File: src/rtl/pwm_fader_pkg.sv
// pwm_fader_pkg
//   Shared definitions for the LED PWM fader: parameter defaults, the legal
//   range of each parameter, and the helper that sizes the channel-index port.
package pwm_fader_pkg;

  localparam int NCH_DEFAULT      = 4;
  localparam int PW_DEFAULT       = 8;
  localparam int FADE_DIV_DEFAULT = 4096;

  localparam int NCH_MIN      = 1;
  localparam int NCH_MAX      = 16;
  localparam int PW_MIN       = 4;
  localparam int PW_MAX       = 16;
  localparam int FADE_DIV_MIN = 2;

  // Channel-index width: clog2(nch), but never narrower than one bit so a
  // single-channel build still has a real port.
  function automatic int chan_width(input int nch);
    return (nch <= 2) ? 1 : $clog2(nch);
  endfunction

endpackage

File: src/rtl/pwm_fader_chan.sv
// pwm_fader_chan
//   One LED channel: holds target/current/duty levels, steps the current level
//   toward the target on fade ticks, and compares duty against the shared PWM
//   counter to produce a registered LED drive.
// Ports:
//   i_clk, i_reset_n  clock, asynchronous active-low reset
//   i_wr_en           accepted write addressed to this channel
//   i_wr_level        new target level
//   i_wr_instant      1 = current level jumps to the target as well
//   i_tick            single-cycle fade step strobe
//   i_period_end      high while the shared PWM counter is at its last value
//   i_pwm_cnt         shared PWM counter
//   o_led             registered PWM output
//   o_busy            current level differs from target
module pwm_fader_chan
  import pwm_fader_pkg::*;
#(
  parameter int PW = PW_DEFAULT
) (
  input  logic          i_clk,
  input  logic          i_reset_n,
  input  logic          i_wr_en,
  input  logic [PW-1:0] i_wr_level,
  input  logic          i_wr_instant,
  input  logic          i_tick,
  input  logic          i_period_end,
  input  logic [PW-1:0] i_pwm_cnt,
  output logic          o_led,
  output logic          o_busy
);

  logic [PW-1:0] target_reg, target_next;
  logic [PW-1:0] cur_reg, cur_next;
  logic [PW-1:0] duty_reg, duty_next;
  logic          led_reg, led_next;

  always_comb begin
    target_next = target_reg;
    cur_next    = cur_reg;
    duty_next   = duty_reg;

    // A write in the same cycle as a tick takes priority; the channel simply
    // misses that step rather than stepping from a stale level.
    if (i_wr_en) begin
      target_next = i_wr_level;
      if (i_wr_instant) begin
        cur_next = i_wr_level;
      end
    end else if (i_tick && (cur_reg != target_reg)) begin
      if (cur_reg < target_reg) begin
        cur_next = cur_reg + PW'(1);
      end else begin
        cur_next = cur_reg - PW'(1);
      end
    end

    // Duty only reloads on the last count of a period, so a level change can
    // never shorten or stretch a pulse already in progress.
    if (i_period_end) begin
      duty_next = cur_reg;
    end

    led_next = (i_pwm_cnt < duty_reg);
  end

  always_ff @(posedge i_clk or negedge i_reset_n) begin
    if (!i_reset_n) begin
      target_reg <= '0;
      cur_reg    <= '0;
      duty_reg   <= '0;
      led_reg    <= 1'b0;
    end else begin
      target_reg <= target_next;
      cur_reg    <= cur_next;
      duty_reg   <= duty_next;
      led_reg    <= led_next;
    end
  end

  assign o_led  = led_reg;
  assign o_busy = (cur_reg != target_reg);

endmodule

File: src/rtl/pwm_fader.sv
// pwm_fader
//   Multi-channel LED fader. Owns the shared PWM counter, the fade-tick
//   prescaler and the write decode; each channel is a pwm_fader_chan.
// Ports:
//   i_clk, i_reset_n  clock, asynchronous active-low reset
//   i_wr_valid        write request
//   o_wr_ready        write accept (high whenever out of reset)
//   i_wr_chan         target channel; indices >= NCH are ignored
//   i_wr_level        target brightness
//   i_wr_instant      1 = jump immediately, 0 = fade one step per tick
//   o_led[NCH]        per-channel PWM output
//   o_busy[NCH]       per-channel fade-in-progress flag
module pwm_fader
  import pwm_fader_pkg::*;
#(
  parameter int NCH      = NCH_DEFAULT,
  parameter int PW       = PW_DEFAULT,
  parameter int FADE_DIV = FADE_DIV_DEFAULT
) (
  input  logic                       i_clk,
  input  logic                       i_reset_n,
  input  logic                       i_wr_valid,
  output logic                       o_wr_ready,
  input  logic [chan_width(NCH)-1:0] i_wr_chan,
  input  logic [PW-1:0]              i_wr_level,
  input  logic                       i_wr_instant,
  output logic [NCH-1:0]             o_led,
  output logic [NCH-1:0]             o_busy
);

  localparam int            DW       = $clog2(FADE_DIV);
  localparam logic [DW-1:0] DIV_LAST = DW'(FADE_DIV - 1);
  localparam logic [PW-1:0] PWM_LAST = '1;

  if (NCH < NCH_MIN || NCH > NCH_MAX) begin : g_bad_nch
    $fatal(1, "pwm_fader: NCH=%0d outside %0d..%0d", NCH, NCH_MIN, NCH_MAX);
  end
  if (PW < PW_MIN || PW > PW_MAX) begin : g_bad_pw
    $fatal(1, "pwm_fader: PW=%0d outside %0d..%0d", PW, PW_MIN, PW_MAX);
  end
  if (FADE_DIV < FADE_DIV_MIN) begin : g_bad_div
    $fatal(1, "pwm_fader: FADE_DIV=%0d below %0d", FADE_DIV, FADE_DIV_MIN);
  end

  logic [PW-1:0] pwm_cnt_reg, pwm_cnt_next;
  logic [DW-1:0] presc_reg, presc_next;
  logic          tick;
  logic          period_end;
  logic          wr_accept;
  logic          wr_in_range;
  logic [NCH-1:0] wr_en;

  assign tick       = (presc_reg == DIV_LAST);
  assign period_end = (pwm_cnt_reg == PWM_LAST);

  always_comb begin
    pwm_cnt_next = pwm_cnt_reg + PW'(1);
    presc_next   = tick ? '0 : presc_reg + DW'(1);
  end

  always_ff @(posedge i_clk or negedge i_reset_n) begin
    if (!i_reset_n) begin
      pwm_cnt_reg <= '0;
      presc_reg   <= '0;
    end else begin
      pwm_cnt_reg <= pwm_cnt_next;
      presc_reg   <= presc_next;
    end
  end

  // Ready tracks reset directly so it drops the instant reset asserts.
  assign o_wr_ready  = i_reset_n;
  assign wr_accept   = i_wr_valid & o_wr_ready;
  // When NCH is not a power of two the index port can name channels that do
  // not exist; those writes fall through with no effect.
  assign wr_in_range = (int'(i_wr_chan) < NCH);

  for (genvar gi = 0; gi < NCH; gi++) begin : g_chan
    assign wr_en[gi] = wr_accept && wr_in_range && (int'(i_wr_chan) == gi);

    pwm_fader_chan #(
      .PW (PW)
    ) u_chan (
      .i_clk        (i_clk),
      .i_reset_n    (i_reset_n),
      .i_wr_en      (wr_en[gi]),
      .i_wr_level   (i_wr_level),
      .i_wr_instant (i_wr_instant),
      .i_tick       (tick),
      .i_period_end (period_end),
      .i_pwm_cnt    (pwm_cnt_reg),
      .o_led        (o_led[gi]),
      .o_busy       (o_busy[gi])
    );
  end

endmodule

File: config.mk
export PLATFORM = asap7
export DESIGN_NAME = pwm_fader
export DESIGN_NICKNAME = d
export VERILOG_FILES = /design/src/rtl/pwm_fader_pkg.sv /design/src/rtl/pwm_fader_chan.sv /design/src/rtl/pwm_fader.sv
export SDC_FILE = /design/constraint.sdc
export NUM_CORES = 1
export LEC_CHECK = 0
export ABC_CLOCK_PERIOD_IN_PS = 425
export BUFFER_PORTS_ARGS = -buffer_cell BUFx2_ASAP7_75t_R
export CAP_MARGIN = 10
export CORE_MARGIN = 1
export CORE_UTILIZATION = 60
export CORNER = BC
export DETAILED_ROUTE_END_ITERATION = 10
export GPL_TIMING_DRIVEN = 0
export HOLD_SLACK_MARGIN = 10.0
export PLACE_DENSITY = 0.9
export SYNTH_ARGS = -nofsm -noshare
export SYNTH_HDL_FRONTEND = slang
export SYNTH_SLANG_ARGS = --single-unit
File: constraint.sdc
# times in ps, capacitances in fF
create_clock -name i_clk -period 425 [get_ports i_clk]
set_clock_uncertainty 15 [all_clocks]
set_input_delay 42.5 -clock i_clk [delete_from_list [all_inputs] [get_ports i_clk]]
set_output_delay 42.5 -clock i_clk [all_outputs]
set_load 5 [all_outputs]
File: asap7_excerpts/config.mk
# Excerpt of asap7/config.mk
# The design's config.mk overrides what is set with ?=.
export DONT_USE_CELLS          = *x1p*_ASAP7* *xp*_ASAP7*
export DONT_USE_CELLS          += SDF* ICG*
export IO_PLACER_H             ?= M4
export IO_PLACER_V             ?= M5
export MIN_ROUTING_LAYER       ?= M2
export MIN_CLK_ROUTING_LAYER   ?= M4
export MAX_ROUTING_LAYER       ?= M7
File: asap7_excerpts/tech.lef
# Excerpt of asap7/lef/asap7_tech_1x_201209.lef
LAYER M1
  TYPE ROUTING ;
  DIRECTION VERTICAL ;
  PITCH 0.036 ;
  WIDTH 0.018 ;
END M1
LAYER M2
  TYPE ROUTING ;
  DIRECTION HORIZONTAL ;
  WIDTH 0.018 ;
  PITCH 0.045 0.036 ;
END M2
LAYER M3
  TYPE ROUTING ;
  DIRECTION VERTICAL ;
  PITCH 0.036 ;
  WIDTH 0.018 ;
END M3
LAYER M4
  TYPE ROUTING ;
  DIRECTION HORIZONTAL ;
  PITCH 0.048 ;
  WIDTH 0.024 ;
END M4
LAYER M5
  TYPE ROUTING ;
  DIRECTION VERTICAL ;
  PITCH 0.048 ;
  WIDTH 0.024 ;
END M5
LAYER M6
  TYPE ROUTING ;
  DIRECTION HORIZONTAL ;
  PITCH 0.064 ;
  WIDTH 0.032 ;
END M6
LAYER M7
  TYPE ROUTING ;
  DIRECTION VERTICAL ;
  PITCH 0.064 ;
  WIDTH 0.032 ;
  TYPE ROUTING ;
  DIRECTION VERTICAL ;
END M7
# Excerpt of asap7/lef/asap7sc7p5t_28_R_1x_220121a.lef
SITE asap7sc7p5t
  CLASS CORE ;
  SIZE 0.054 BY 0.270 ;
END asap7sc7p5t
File: asap7_excerpts/setRC.tcl
# Excerpt of asap7/setRC.tcl
# Resistance in kohm and capacitance in fF, per um of wire. Final timing uses extracted values instead.
set_layer_rc -layer M2 -resistance 4.62311E-02 -capacitance 1.84542E-01
set_layer_rc -layer M3 -resistance 3.63251E-02 -capacitance 1.53955E-01
set_layer_rc -layer M4 -resistance 2.03083E-02 -capacitance 1.89434E-01
set_layer_rc -layer M5 -resistance 1.93005E-02 -capacitance 1.71593E-01
set_layer_rc -layer M6 -resistance 1.18619E-02 -capacitance 1.76146E-01
set_layer_rc -layer M7 -resistance 1.25311E-02 -capacitance 1.47030E-01
set_wire_rc -signal -resistance 3.23151E-02 -capacitance 1.73323E-01
set_wire_rc -clock -resistance 5.13971E-02 -capacitance 1.44549E-01
File: asap7_excerpts/cells.lib
/* Parts of the Liberty data used for synthesis and timing (excerpt, values as in the source). It
   holds, for a selection of cell families, the type with the most instances after synthesis of the
   first run. Some cells of the worst setup path after synthesis of the first run are included.
   Delay tables are given for some arcs of that path. All files have the units and conditions of the
   first. Everything else is left out. */
/* asap7/lib/NLDM/asap7sc7p5t_AO_RVT_FF_nldm_211120.lib.gz */
library (asap7sc7p5t_AO_RVT_FF_nldm_211120) {
  delay_model : table_lookup;
  capacitive_load_unit (1,ff);
  leakage_power_unit : "1pW";
  time_unit : "1ps";
  voltage_unit : "1V";
  nom_temperature : 0;
  nom_voltage : 0.77;
  operating_conditions (PVT_0P77V_0C) {
    process : 1;
    temperature : 0;
    voltage : 0.77;
  }
  lu_table_template (delay_template_7x7_x1) {
    variable_1 : input_net_transition;
    variable_2 : total_output_net_capacitance;
  }
  cell (AO21x1_ASAP7_75t_R) {
    area : 0.08748;
    leakage_power () {
      value : 82.0151;
    }
    pin (Y) {
      direction : output;
      function : "(A1 * A2) + (B)";
      max_capacitance : 46.08;
      timing () {
        related_pin : "A2";
        timing_sense : positive_unate;
        timing_type : combinational;
        cell_fall (delay_template_7x7_x1) {
          index_1 ("5, 10, 20, 40, 80, 160, 320");
          index_2 ("0.72, 1.44, 2.88, 5.76, 11.52, 23.04, 46.08");
          values ( \
            "13.5205, 15.6911, 19.4653, 26.3651, 39.7711, 66.3741, 119.53", \
            "14.8948, 17.0571, 20.8193, 27.7271, 41.1169, 67.7302, 120.902", \
            "17.4909, 19.6835, 23.4778, 30.3877, 43.7983, 70.4115, 123.585", \
            "21.1703, 23.4258, 27.2584, 34.3194, 47.8001, 74.4034, 127.569", \
            "26.5069, 28.8672, 32.8303, 39.9146, 53.4545, 80.2446, 133.423", \
            "34.1768, 36.7735, 40.9373, 48.097, 61.5962, 88.3598, 141.811", \
            "45.7735, 48.6897, 53.2838, 60.7222, 74.4077, 100.927, 154.238" \
          );
        }
      }
    }
    pin (A1) {
      direction : input;
      capacitance : 0.620008;
      rise_capacitance : 0.620008;
      fall_capacitance : 0.611597;
    }
    pin (A2) {
      direction : input;
      capacitance : 0.634173;
      rise_capacitance : 0.634173;
      fall_capacitance : 0.634001;
    }
    pin (B) {
      direction : input;
      capacitance : 0.634463;
      rise_capacitance : 0.626818;
      fall_capacitance : 0.634463;
    }
  }
}
/* asap7/lib/NLDM/asap7sc7p5t_INVBUF_RVT_FF_nldm_220122.lib.gz */
library (asap7sc7p5t_INVBUF_RVT_FF_nldm_211120) {
  cell (INVx1_ASAP7_75t_R) {
    area : 0.04374;
    leakage_power () {
      value : 32.6162;
    }
    pin (Y) {
      direction : output;
      function : "!A";
      max_capacitance : 46.08;
    }
    pin (A) {
      direction : input;
      capacitance : 0.683716;
      rise_capacitance : 0.683678;
      fall_capacitance : 0.683716;
    }
  }
}
/* asap7/lib/NLDM/asap7sc7p5t_SEQ_RVT_FF_nldm_220123.lib */
library (asap7sc7p5t_SEQ_RVT_FF_nldm_220123) {
  lu_table_template (delay_template_7x7) {
    variable_1 : input_net_transition;
    variable_2 : total_output_net_capacitance;
  }
  cell (DFFASRHQNx1_ASAP7_75t_R) {
    area : 0.37908;
    leakage_power () {
      value : 190.671;
    }
    pin (QN) {
      direction : output;
      function : "IQN";
      max_capacitance : 46.08;
      timing () {
        related_pin : "CLK";
        timing_sense : non_unate;
        timing_type : rising_edge;
        cell_rise (delay_template_7x7) {
          index_1 ("5, 10, 20, 40, 80, 160, 320");
          index_2 ("0.72, 1.44, 2.88, 5.76, 11.52, 23.04, 46.08");
          values ( \
            "36.9439, 40.4758, 46.3054, 55.9834, 72.4464, 103.23, 163.707", \
            "38.459, 42.001, 47.8334, 57.5094, 74.0094, 104.727, 165.441", \
            "41.1668, 44.7092, 50.5411, 60.2201, 76.7139, 107.432, 168.159", \
            "45.1073, 48.6359, 54.4694, 64.1477, 80.6348, 111.372, 172.001", \
            "50.24, 53.786, 59.6159, 69.2883, 85.7843, 116.456, 177.253", \
            "56.9003, 60.432, 66.263, 75.9417, 92.3965, 123.158, 183.723", \
            "64.9872, 68.507, 74.3301, 83.9773, 100.474, 131.281, 191.669" \
          );
        }
      }
    }
    pin (CLK) {
      direction : input;
      capacitance : 0.503152;
      rise_capacitance : 0.503152;
      fall_capacitance : 0.502958;
    }
    pin (D) {
      direction : input;
      capacitance : 0.623429;
      rise_capacitance : 0.623429;
      fall_capacitance : 0.620511;
    }
    pin (RESETN) {
      direction : input;
      capacitance : 0.802909;
      rise_capacitance : 0.802909;
      fall_capacitance : 0.800303;
    }
    pin (SETN) {
      direction : input;
      capacitance : 1.16446;
      rise_capacitance : 1.16211;
      fall_capacitance : 1.16446;
    }
    ff (IQN,IQNN) {
      clear : "!SETN";
      clocked_on : "CLK";
      next_state : "!D";
      preset : "!RESETN";
    }
  }
}
* After elaboration in Yosys (flattened, before gate mapping)
Cells that the tools add are included.
Operators by class: add/sub/neg operators 10, $lt $le $gt $ge 8, eq/ne operators 13, muxes and demuxes 14, bitwise operators 1, reduce and logical (&&, ||, !) cells 17
Operator list (count):
- $mux W8 | 13
- $lt A8 B8 Y1 | 8
- $add A8 B1 Y8 const B | 5
- $ne A8 B8 Y1 | 4
- $sub A8 B1 Y8 const B | 4
- $add A12 B1 Y12 const B | 1
- $eq A12 B12 Y1 const B | 1
- $mux W12 | 1
- $eq A8 B8 Y1 const B | 1
- $logic_and A1 B1 Y1 | 8
- $ne A2 B2 Y1 const B | 4
- $reduce_and A2 Y1 | 4
- $reduce_bool A2 Y1 | 4
- $eq A2 B2 Y1 const B | 2
- $eq A2 B1 Y1 const B | 1
- $logic_not A2 Y1 | 1
- $and A1 B1 Y1 | 1
Storage, ports and cells: flip-flop bits (word level) 120, input port bits 14, output and inout port bits 9, logic and storage cells 81

* Depth between registers and ports, before layout
Gate-level depths: netlist of the first run.
word-level depth 4, depth in mapped cells 14, mapped depth without buffers 13

* By module
Synthesis of the first run repeated with hierarchy kept, for this count alone.
Second synthesis, totals: cell total of the unflattened synthesis 827, area, all modules 113.841 µm²
Modules (own cells, without submodules):
- pwm_fader_chan | instances 4, cells an instance 188, area each 25.136 µm², sequential area each 9.477 µm²
- pwm_fader | instances 1, cells an instance 75, area each 13.297 µm², sequential area each 7.582 µm²

* Worst setup path after synthesis of the first run
Ideal clock, no wire load.
path kind register to register, from register g_chan[0].u_chan.cur_reg[6], to register g_chan[0].u_chan.cur_reg[6], arrival time 296.0 ps, required time 394.4 ps, slack 98.4 ps, stages on the path, launching flop included 14, path buffers 0, cell sequence DFFASRHQNx1 XNOR2x2 OA211x2 NAND3x1 AOI21x1 AO21x1 INVx1 FAx1 INVx1 AND4x1 AND3x1 AOI21x1 AO21x1 AOI22x1
On the way: longest elaborated chain between the ends 4
Ends and longest elaborated chain:
- start, declared | RTL line pwm_fader_chan.sv:33 | logic [PW-1:0] cur_reg, cur_next;
- start signal, assigned | RTL line pwm_fader_chan.sv:74 | cur_reg <= cur_next;
- $sub A8 B1 Y8 (tied with other cells) | RTL line pwm_fader_chan.sv:53 | cur_next = cur_reg - PW'(1);
- $mux W8 or $logic_and A1 B1 Y1 (tied branches) | RTL line pwm_fader_chan.sv:50, pwm_fader_chan.sv:49
- $mux W8 or $reduce_bool A2 Y1 (tied branches)
- $mux W8 or $reduce_and A2 Y1 (tied branches)
Parallel ways exist; a longest one is shown, timed or not. The select of a mux whose other input is x is not followed. A chain may end at the register's enable or synchronous reset.

* Worst setup path after layout of the first run
Same ends and word-level chain as after synthesis.

* Use of the excerpt's cells after synthesis of the first run
Cells by type:
- DFFASRHQNx1 | count 120, area of all instances 45.490 µm²
- INVx1 | count 99, area of all instances 4.330 µm²
- AO21x1 | count 68, area of all instances 5.949 µm²
- other types (39) | count 504, area of all instances 54.500 µm²
- all cells | count 791, area of all instances 110.269 µm²

* Cell delays on the worst setup path before layout of the first run
Ideal clock, no wire load.
Start of the path: path kind register to register, launch clock arrival 0.0 ps
Arcs:
- DFFASRHQNx1 | arc CLK -> QN, edges rise -> rise, input slew 0.0 ps, load 4.53 fF, arc delay 50.3 ps
- XNOR2x2 | arc A -> Y, edges rise -> fall, input slew 36.8 ps, load 0.44 fF, arc delay 29.2 ps
- OA211x2 | arc C -> Y, edges fall -> fall, input slew 6.6 ps, load 2.03 fF, arc delay 28.8 ps
- NAND3x1 | arc A -> Y, edges fall -> rise, input slew 12.8 ps, load 1.81 fF, arc delay 12.7 ps
- AOI21x1 | arc B -> Y, edges rise -> fall, input slew 21.4 ps, load 1.63 fF, arc delay 11.0 ps
- AO21x1 | arc A2 -> Y, edges fall -> fall, input slew 13.5 ps, load 2.94 fF, arc delay 21.9 ps
- INVx1 | arc A -> Y, edges fall -> rise, input slew 17.6 ps, load 4.77 fF, arc delay 20.2 ps
- FAx1 | arc CI -> CON, edges rise -> fall, input slew 31.3 ps, load 2.95 fF, arc delay 28.1 ps
- INVx1 | arc A -> Y, edges fall -> rise, input slew 41.4 ps, load 1.10 fF, arc delay 13.7 ps
- AND4x1 | arc D -> Y, edges rise -> rise, input slew 16.6 ps, load 0.65 fF, arc delay 22.5 ps
- AND3x1 | arc C -> Y, edges rise -> rise, input slew 10.6 ps, load 1.24 fF, arc delay 19.8 ps
- AOI21x1 | arc B -> Y, edges rise -> fall, input slew 12.3 ps, load 1.74 fF, arc delay 9.2 ps
- AO21x1 | arc A2 -> Y, edges fall -> fall, input slew 17.7 ps, load 1.33 fF, arc delay 18.8 ps
- AOI22x1 | arc A2 -> Y, edges fall -> rise, input slew 10.3 ps, load 0.62 fF, arc delay 9.7 ps
At the end point: arrival time 296.0 ps, required time 394.4 ps, slack 98.4 ps

==> results.yml, run 1 <==
route:
  via_per_inst: 7.50
  drt-initial-drc-count: 243
  totalWireLength_um: 2300
  drtPass1Iterations: 4
  ant_nets: 0
  wire_per_inst_um: 2.12
  vias: 8127
  drc: 0
floorplan:
  die_area_sq_um: 242
  die_w_um: 15.6
  coreArea_sq_um: 179
  start_util: 0.617
  rows: 49
  io_pins: 23
  die-height_um: 15.6
yosys:
  async_flop_share: 1.00
  synth_seq_cells: 120
  seq_area_frac_synth: 0.413
  syn_area_sq_um: 110
  synth_area_leaders: "DFFASRHQNx1, AO21x1, XOR2x2"
  yosysWarnings: 1
  synth.most_common_cell: "DFFASRHQNx1"
  synthTopCellsByCount: "DFFASRHQNx1, INVx1, AO21x1"
  synth_top_area_frac: 0.413
  synth_largest_area_cell: "DFFASRHQNx1"
  postSynth.topFlopCell: "DFFASRHQNx1"
  ys_types: 42
  syn_avg_cell_area_sq_um: 0.139
  syn_inst: 791
layout:
  multiInputGateArea_sq_um: 55.6
  regArea_sq_um: 45.5
  drive_gt1_frac: 0.336
  nFillCells: 775
  nets: 992
  antenna_cells: 0
  syn_to_final_growth_pct: 15.8
clock_tree:
  clkLatencyLatePin_ps: 62
  clkTransAtPathRegs_ps: 11
  clock-sinks: 120
  cts_buffer_depth: 2
  cts_buffers: 17
  htree_levels: 4
  cts_resized: 0
  cts_tree: "done"
  root_buffer: "BUFx4"
critical_path:
  crit_fanout: 5
  cp_cell_sequence: "XNOR2x2, OA211x2, NAND3x1, AOI21x1, AO21x1, INVx1, FAx1, INVx1, AND4x1, AND3x1, AOI21x1, AO21x1, AOI22x1"
  critPathMaxStageDelay_ps: 55
  path_buf_inv: 2
  critPathCaptureType: "flop"
  cp.required_ps: 458
  crit_family: "compound AO/OA/AOI/OAI gates"
  arrival_ps: 389
  startpoint_type: "flop"
  criticalPathCategory: "flop to flop"
  crit_slowest_cell: "DFFASRHQNx1"
timing:
  setup_viol: 0
  rsz0062_at_grt: "no"
  clock.fmax_mhz: 2810
  holdWs_ps: 11.5
  relSlewSlack: 0.683
  max_slew.worst_pin.slew_ps: 101
  hold_viol_final: 0
  min_period_ps: 356
  finalMaxSlewViolations: 0
  finalCritPeriodShare: 0.838
placed_design:
  port_buffers: 22
  place_congestion: 0.562
  place_hpwl_um: 1600
global_routing:
  grt_max_degree: 64
  grt_usage: 0.116
  overflow: 0
  grt_pass1_wl_um: 3610
  grt_pass1_vias: 7091
run:
  max_cap_violations: 0
run_status:
  status: "complete, no violations"
hold_path:
  hold_class: "input port to flop"
power:
  peakVddDrop_mv: 4.45
  p_leak_nw: 71.8
  power_density_nw_per_um2: 12700
  total_power_w: 0.00162
==> layout by cell type, fill, tap and decap left out, drive strengths merged, types with 5 or more instances in the layout <==
cell type / count
AO221: 8
AOI22: 6
OAI21: 18
AO21: 70
XNOR2: 18
AND2: 43
INV: 103
OR2: 5
OA21: 46
OR4: 7
TIEHI: 120
NAND2: 25
AND5: 7
NOR2: 25
MAJ: 30
DFFASRHQN: 120
AND4: 11
AOI21: 12
OAI22: 7
OR3: 41
AO22: 18
BUF: 136
OR5: 8
AND3: 42
OA211: 8
AO32: 8
XOR2: 30
==> per-stage QoR <==
step | utilization | cell area (sq um) | TNS (ps) | setup WS [ps] | instances
after floorplan | - | 115 | 0 | 98.4 | 910
after global placement | 0.672 | 120 | -1.85 | -1.22 | 1030
after detailed placement | 0.675 | 121 | 0 | 77.2 | 1032
after global routing | 0.715 | 128 | 0 | 60.8 | 1084
final | 0.715 | 128 | 0 | 69.0 | 1084
after CTS | 0.714 | 128 | 0 | 74.8 | 1082
==> worst reg2reg max path, stage delays in order, from the launching register on <==
cell and delay (ps):
DFFASRHQNx1 55, XNOR2x2 31, OA211x2 29, NAND3x1 15
AOI21x1 12, AO21x1 24, INVx1 24, FAx1 34
INVx1 16, AND4x1 23, AND3x1 20, AOI21x1 10
AO21x1 20, AOI22x1 12
==> cell type report <==
cell class	instances	share of cell area
Buffer	63	0.0373
Clock buffer	28	0.0418
Clock inverter	3	0.00205
Inverter	100	0.0344
Multi-Input combinational cell	507	0.435
Sequential cell	120	0.356
Tap cell	98	0.0224
Tie cell	120	0.0411
Timing Repair Buffer	45	0.0297
==> path summary, 6_finish.rpt <==
check                                               start                             end  cells past startpoint  slack (ps)
setup / recovery              g_chan[0].u_chan.cur_reg[6]     g_chan[0].u_chan.cur_reg[6]                     13          69
hold / removal                              i_wr_level[3]     g_chan[0].u_chan.cur_reg[3]                      4          12
setup reg to reg              g_chan[0].u_chan.cur_reg[6]     g_chan[0].u_chan.cur_reg[6]                     13          69
hold reg to reg            g_chan[1].u_chan.target_reg[7]  g_chan[1].u_chan.target_reg[7]                      1          28
max in group asynchronous                       i_reset_n     g_chan[1].u_chan.cur_reg[4]                      7         308
min in group asynchronous                       i_reset_n     g_chan[3].u_chan.cur_reg[1]                      6          19
==> timing repair <==
item,4_1_cts,5_1_grt
hold endpoints to repair,172,4
hold buffers,19,2
endpoints found under the setup margin,0,0
setup buffers,0,0
==> metal layers <==
| metal | part of all wire | wire length [um] | up-vias | track usage |
|---|---|---|---|---|
| M7 | 0 | 0 | - | 0 |
| M6 | 0 | 0 | 0 | 0 |
| M5 | 0.015 | 35 | 0 | 0.0228 |
| M4 | 0.14 | 324 | 53 | 0.0262 |
| M3 | 0.53 | 1210 | 679 | 0.248 |
| M2 | 0.32 | 726 | 4452 | 0.270 |
| M1 | - | - | 2943 | - |
==> power breakdown <==
| group | total (W) | internal (W) | switching (W) | leakage, nW |
|---|---|---|---|---|
| clock network | 0.000528 | 0.000350 | 0.000177 | 5.21 |
| registers | 0.000446 | 0.000384 | 0.0000614 | 13.0 |
| logic | 0.000646 | 0.000327 | 0.000319 | 53.6 |
| total | 0.00162 | 0.00106 | 0.000558 | 71.8 |
==> cell families (layout without fill, tap and decap cells) <==
kind of cell | count (synthesis) | after routing | share of synthesized area
adders and majority gates | 34 | 34 | 0.0431
buffers and inverters | 163 | 239 | 0.0830
DFF | 120 | 120 | 0.413
and+or+nand+nor | 216 | 216 | 0.181
xor gates and xnor gates | 48 | 48 | 0.0698
AOI/OAI and AO/OA | 209 | 209 | 0.210
other | 1 | 120 | 0.000397
(Power assumes the default switching activity.)
==> inputs of run 2 (changes only) <==
Settings changed: ABC_CLOCK_PERIOD_IN_PS 425 to 320, CORE_UTILIZATION 60 to 57.
Clock period 425 ps to 320 ps, I/O delays scaled along.
==> run 2 against run 1 <==
Effect of this change:
- the flow now finishes with violations (setup timing)
- wire length grew 2.8%
- via count grew 2.4%
- combinational power grew 50%
- clock-buffer cell count shrank 2
- critical path depth is the same
- final cell count grew 4.7%
- critical endpoint unchanged
==> results.yml, run 2 (synthesis gave the netlist of run 1 again) <==
run_status:
  violations: "setup timing"
  status: "finished, violations left"
floorplan:
  die-height_um: 15.9
  rows: 51
  die_w_um: 15.9
  die_area_sq_um: 253
  start_util: 0.577
  coreArea_sq_um: 191
  io_pins: 23
clock_tree:
  cts_buffers: 17
  clock-sinks: 120
  clkTransAtPathRegs_ps: 11
  clkLatencyLatePin_ps: 62
  cts_tree: "done"
  root_buffer: "BUFx4"
  htree_levels: 4
  cts_buffer_depth: 2
critical_path:
  arrival_ps: 355
  crit_start: "g_chan[0].u_chan.cur_reg[6]"
  rr_startpoint: "g_chan[0].u_chan.cur_reg[6]"
  cp.required_ps: 353
  timing.rr.end: "g_chan[0].u_chan.cur_reg[6]"
  r2r_cells: 13
  rrSetupSlack_ps: -1
  critPathCaptureType: "flop"
  startpoint_type: "flop"
  crit_fanout: 4
  criticalPathCategory: "flop to flop"
timing:
  max_slew.worst_pin.slew_ps: 83.6
  finalMaxSlewViolations: 0
  worst_slack_ps: -1.30
  clock.fmax_mhz: 3110
  finalCritPeriodShare: 1.00
  rsz0062_at_grt: "yes"
  setup_viol: 2
  hold_viol_final: 0
  min_period_ps: 321
  relSlewSlack: 0.739
route:
  totalWireLength_um: 2360
  vias: 8325
  via_per_inst: 7.33
  drc: 0
  ant_nets: 0
  drtPass1Iterations: 4
  drt-initial-drc-count: 254
  wire_per_inst_um: 2.08
hold_path:
  hold_start: "i_wr_level[0]"
  whs_path_depth: 5
  hold_path_end: "g_chan[2].u_chan.target_reg[0]"
  hold_class: "input port to flop"
power:
  total_power_w: 0.00223
  p_switching_w: 0.000767
  clkPwrFrac: 0.305
  p_int_w: 0.00147
  p_comb_frac: 0.435
  p_leak_nw: 76.3
  power_density_nw_per_um2: 16900
  peakVddDrop_mv: 4.65
  power.share.switching: 0.343
  p_seq_frac: 0.260
placed_design:
  post-place-ws_ps: -20.6
  place_hpwl_um: 1590
  place_inst: 1036
  port_buffers: 22
  place_congestion: 0.577
layout:
  syn_to_final_growth_pct: 19.9
  drive_gt1_frac: 0.372
  nFillCells: 846
  nets: 1040
  fin_cells: 1135
  antenna_cells: 0
  mostFrequentLayoutCells: "DFFASRHQNx1, TIEHIx1, BUFx2"
global_routing:
  grt_max_degree: 58
  grt_pass1_wl_um: 3660
  grt_pass1_vias: 7250
  overflow: 0
  grt_usage: 0.115
run:
  max_cap_violations: 0
-- run 2: cell type report --
type	instances	area (sq um)	area share
tie	120	5.25	0.0397
tap	102	2.97	0.0225
inverter	100	4.49	0.0340
sequential	120	45.5	0.344
clock inverter	4	0.335	0.00254
clock buffer	26	5.07	0.0384
timing repair buffer	94	7.92	0.0599
multi-input combinational	507	55.7	0.421
buffer	62	4.96	0.0375
-- run 2: power by group through the flow --
stage	sequential, W	combinational [W]	clock (W)
2_1_floorplan	0.000588	0.000753	0
3_3_place_gp	0.000598	0.000827	0
3_5_place_dp	0.000597	0.000837	0
4_1_cts	0.000583	0.000902	0.000681
5_1_grt	0.000586	0.000999	0.000700
6_report	0.000581	0.000971	0.000682
-- run 2: worst max path at each step --
stage,to,slack (ps),cells past startpoint
after global placement,g_chan[3].u_chan.cur_reg[2],-87,9
after global routing,g_chan[0].u_chan.cur_reg[6],-6,13
after floorplan,g_chan[0].u_chan.cur_reg[6],-0.3,13
after CTS,g_chan[0].u_chan.cur_reg[6],0.04,13
after detailed placement,g_chan[2].u_chan.cur_reg[6],-21,14
final,g_chan[0].u_chan.cur_reg[6],-1,13
-- run 2: routing by layer --
metal | wire [um] | GRT usage
M6 | 0 | 0
M2 | 745 | 0.265
M3 | 1260 | 0.252
M5 | 36 | 0.0192
M7 | 0 | 0
M4 | 320 | 0.0225
-- run 2: worst max-delay path, stage by stage, from the launching register on --
cell         delay [ps]
DFFASRHQNx1          47
XNOR2x2              27
OA211x2              29
NAND3x1              19
AOI21x1              11
AO21x2               23
INVx3                10
FAx1                 25
INVx1                16
AND4x1               23
AND3x1               20
AOI21x1              10
AO21x1               19
AOI22x1              11
-- run 2: through the flow --
step                hold slack [ps]  setup TNS [ps]   util  instance area [sq um]
finish                         12.8           -2.06  0.692                    132
global route                   10.9           -11.9  0.692                    132
CTS                            11.9               0  0.680                    130
detailed placement             22.5           -95.0  0.632                    121
global placement               26.8           -2978  0.628                    120
floorplan                    0.0965          -0.344      -                    116
-- run 2: what timing repair did --
item,in CTS,in global routing
setup endpoints to repair,10,11
hold endpoints to repair,140,0
hold buffers,32,0
pin swaps,5,13
setup buffers,16,22
resized for setup,11,5
==> inputs of run 3 (changes only) <==
Settings changed: CORE_UTILIZATION 57 to 51, PLACE_DENSITY 0.9 to 0.83.
==> run 3 against run 2 <==
Effect of this change:
- the run still ends with setup timing unresolved
- critical path type unchanged
- sequential share of layout area is 0.16 points higher
- power is 2.4% lower
- die area is 10% higher
- worst hold slack worse by 0.72 ps
- core utilization is 7.5 points lower
- highest routed layer unchanged
- via count is 1.2% lower
- first-iteration DRC count is 10% lower
==> results.yml, run 3 (synthesis gave the netlist of run 1 again) <==
floorplan:
  coreArea_sq_um: 213
  die-height_um: 16.7
  start_util: 0.517
  die_area_sq_um: 279
  rows: 54
  io_pins: 23
  die_w_um: 16.7
global_routing:
  grtUsagem3: 0.213
  grt_usage: 0.101
  grt_pass1_wl_um: 3650
  grt_pass1_vias: 7344
  gr-usage-m2: 0.233
  overflow: 0
  use_m4: 0.0255
  grt-busiest-layer: "M2"
  grt_max_degree: 60
clock_tree:
  root_buffer: "BUFx4"
  clock-sinks: 120
  cts_tree: "done"
  clkTransAtPathRegs_ps: 11
  cts_buffer_depth: 2
  cts_buffers: 17
  htree_levels: 4
  clkLatencyLatePin_ps: 63
critical_path:
  criticalPathCategory: "flop to flop"
  r2r_cells: 11
  cp.required_ps: 353
  cp_cell_sequence: "OA211x2, AO221x1, AOI21x1, AO21x2, INVx3, FAx1, BUFx3, XNOR2x2, AND3x1, AO21x1, AO22x1"
  crit_slowest_cell: "DFFASRHQNx1"
  timing.rr.end: "g_chan[0].u_chan.cur_reg[2]"
  rrSetupSlack_ps: -2
  arrival_ps: 355
  crit_fanout: 8
  rr_startpoint: "g_chan[0].u_chan.cur_reg[0]"
  critPathCaptureType: "flop"
  startpoint_type: "flop"
  critPathMaxStageDelay_ps: 65
power:
  power_density_nw_per_um2: 16600
  peakVddDrop_mv: 5.55
  p_leak_nw: 75.4
  total_power_w: 0.00218
placed_design:
  port_buffers: 22
  place_hpwl_um: 1590
  place_inst: 1042
  post-place-ws_ps: -21.4
  place_congestion: 0.561
timing:
  finalCritPeriodShare: 1.01
  min_period_ps: 322
  rsz0062_at_grt: "yes"
  clock.fmax_mhz: 3110
  holdWs_ps: 12.1
  max_slew.worst_pin.slew_ps: 94.4
  relSlewSlack: 0.705
  hold_viol_final: 0
  setup_viol: 2
  worst_slack_ps: -1.68
  finalMaxSlewViolations: 0
hold_path:
  hold_path_end: "g_chan[3].u_chan.target_reg[0]"
  hold_start: "i_wr_level[0]"
  whs_path_depth: 5
  hold_class: "input port to flop"
route:
  m2_length_um: 768
  vias: 8222
  drt-initial-drc-count: 228
  drc: 0
  wire_per_inst_um: 2.02
  m3_length_um: 1210
  drtPass1Iterations: 4
  via_per_inst: 7.22
  totalWireLength_um: 2300
  ant_nets: 0
  m4_length_um: 291
run_status:
  violations: "setup timing"
  status: "finished, violations left"
layout:
  nFillCells: 1022
  drive_gt1_frac: 0.370
  nets: 1035
  antenna_cells: 0
  utilization: 0.617
  regArea_sq_um: 45.5
  fin_cells: 1138
  mostFrequentLayoutCells: "DFFASRHQNx1, TIEHIx1, BUFx2"
  syn_to_final_growth_pct: 19.3
  multiInputGateArea_sq_um: 55.7
run:
  max_cap_violations: 0
-- run 3: worst max path at each step --
stage                                        start                          end  slack [ps]
floorplan              g_chan[0].u_chan.cur_reg[6]  g_chan[0].u_chan.cur_reg[6]        -0.3
global placement                         i_reset_n  g_chan[3].u_chan.cur_reg[2]         -90
detailed placement     g_chan[0].u_chan.cur_reg[6]  g_chan[0].u_chan.cur_reg[6]         -21
CTS                    g_chan[0].u_chan.cur_reg[6]  g_chan[0].u_chan.cur_reg[6]          -2
global route        g_chan[0].u_chan.target_reg[6]  g_chan[0].u_chan.cur_reg[6]          -7
finish                 g_chan[0].u_chan.cur_reg[0]  g_chan[0].u_chan.cur_reg[2]          -2
-- run 3: routing by layer --
layer / part of all wire / vias to the layer above
M1: - / 3030
M2: 0.33 / 4558
M3: 0.52 / 589
M4: 0.13 / 45
M5: 0.015 / 0
M6: 0 / 0
M7: 0 / -
-- run 3: worst max-delay path, delay by kind of cell (launching register included) --
kind,cells,cell delay (ps)
xor gates and xnor gates,1,22
and+or+nand+nor,1,19
adders and majority gates,1,30
DFF,1,65
AOI/OAI and AO/OA,6,124
buffers and inverters,2,30
-- run 3: stage by stage --
stage | setup TNS [ps] | area [sq um]
detailed placement | -101 | 121
global route | -14.0 | 132
CTS | -1.74 | 130
floorplan | -0.344 | 116
finish | -2.94 | 132
global placement | -3210 | 120
-- run 3: repair_timing --
action / 4_1_cts / 5_1_grt
hold buffers: 33 / 0
gates resized for setup: 10 / 4
setup buffers: 17 / 15
endpoints found under the hold margin: 145 / 0
pin swaps: 4 / 10
setup endpoints to repair: 9 / 6
-- run 3: cell type report --
type                    instances  area share
multi-input cells             507       0.423
flip-flops and latches        120       0.346
repair buffers                 89      0.0568
tie cells                     120      0.0399
plain buffers                  62      0.0368
clock buffers                  27      0.0364
inverters                     100      0.0341
well taps                     108      0.0239
clock inverters                 5     0.00299
-- run 3: report_power, final --
part | switching (W) | internal [W] | leakage (nW)
Combinational | 0.000447 | 0.000502 | 57.6
Clock | 0.000237 | 0.000413 | 4.69
Sequential | 0.0000716 | 0.000510 | 13.0
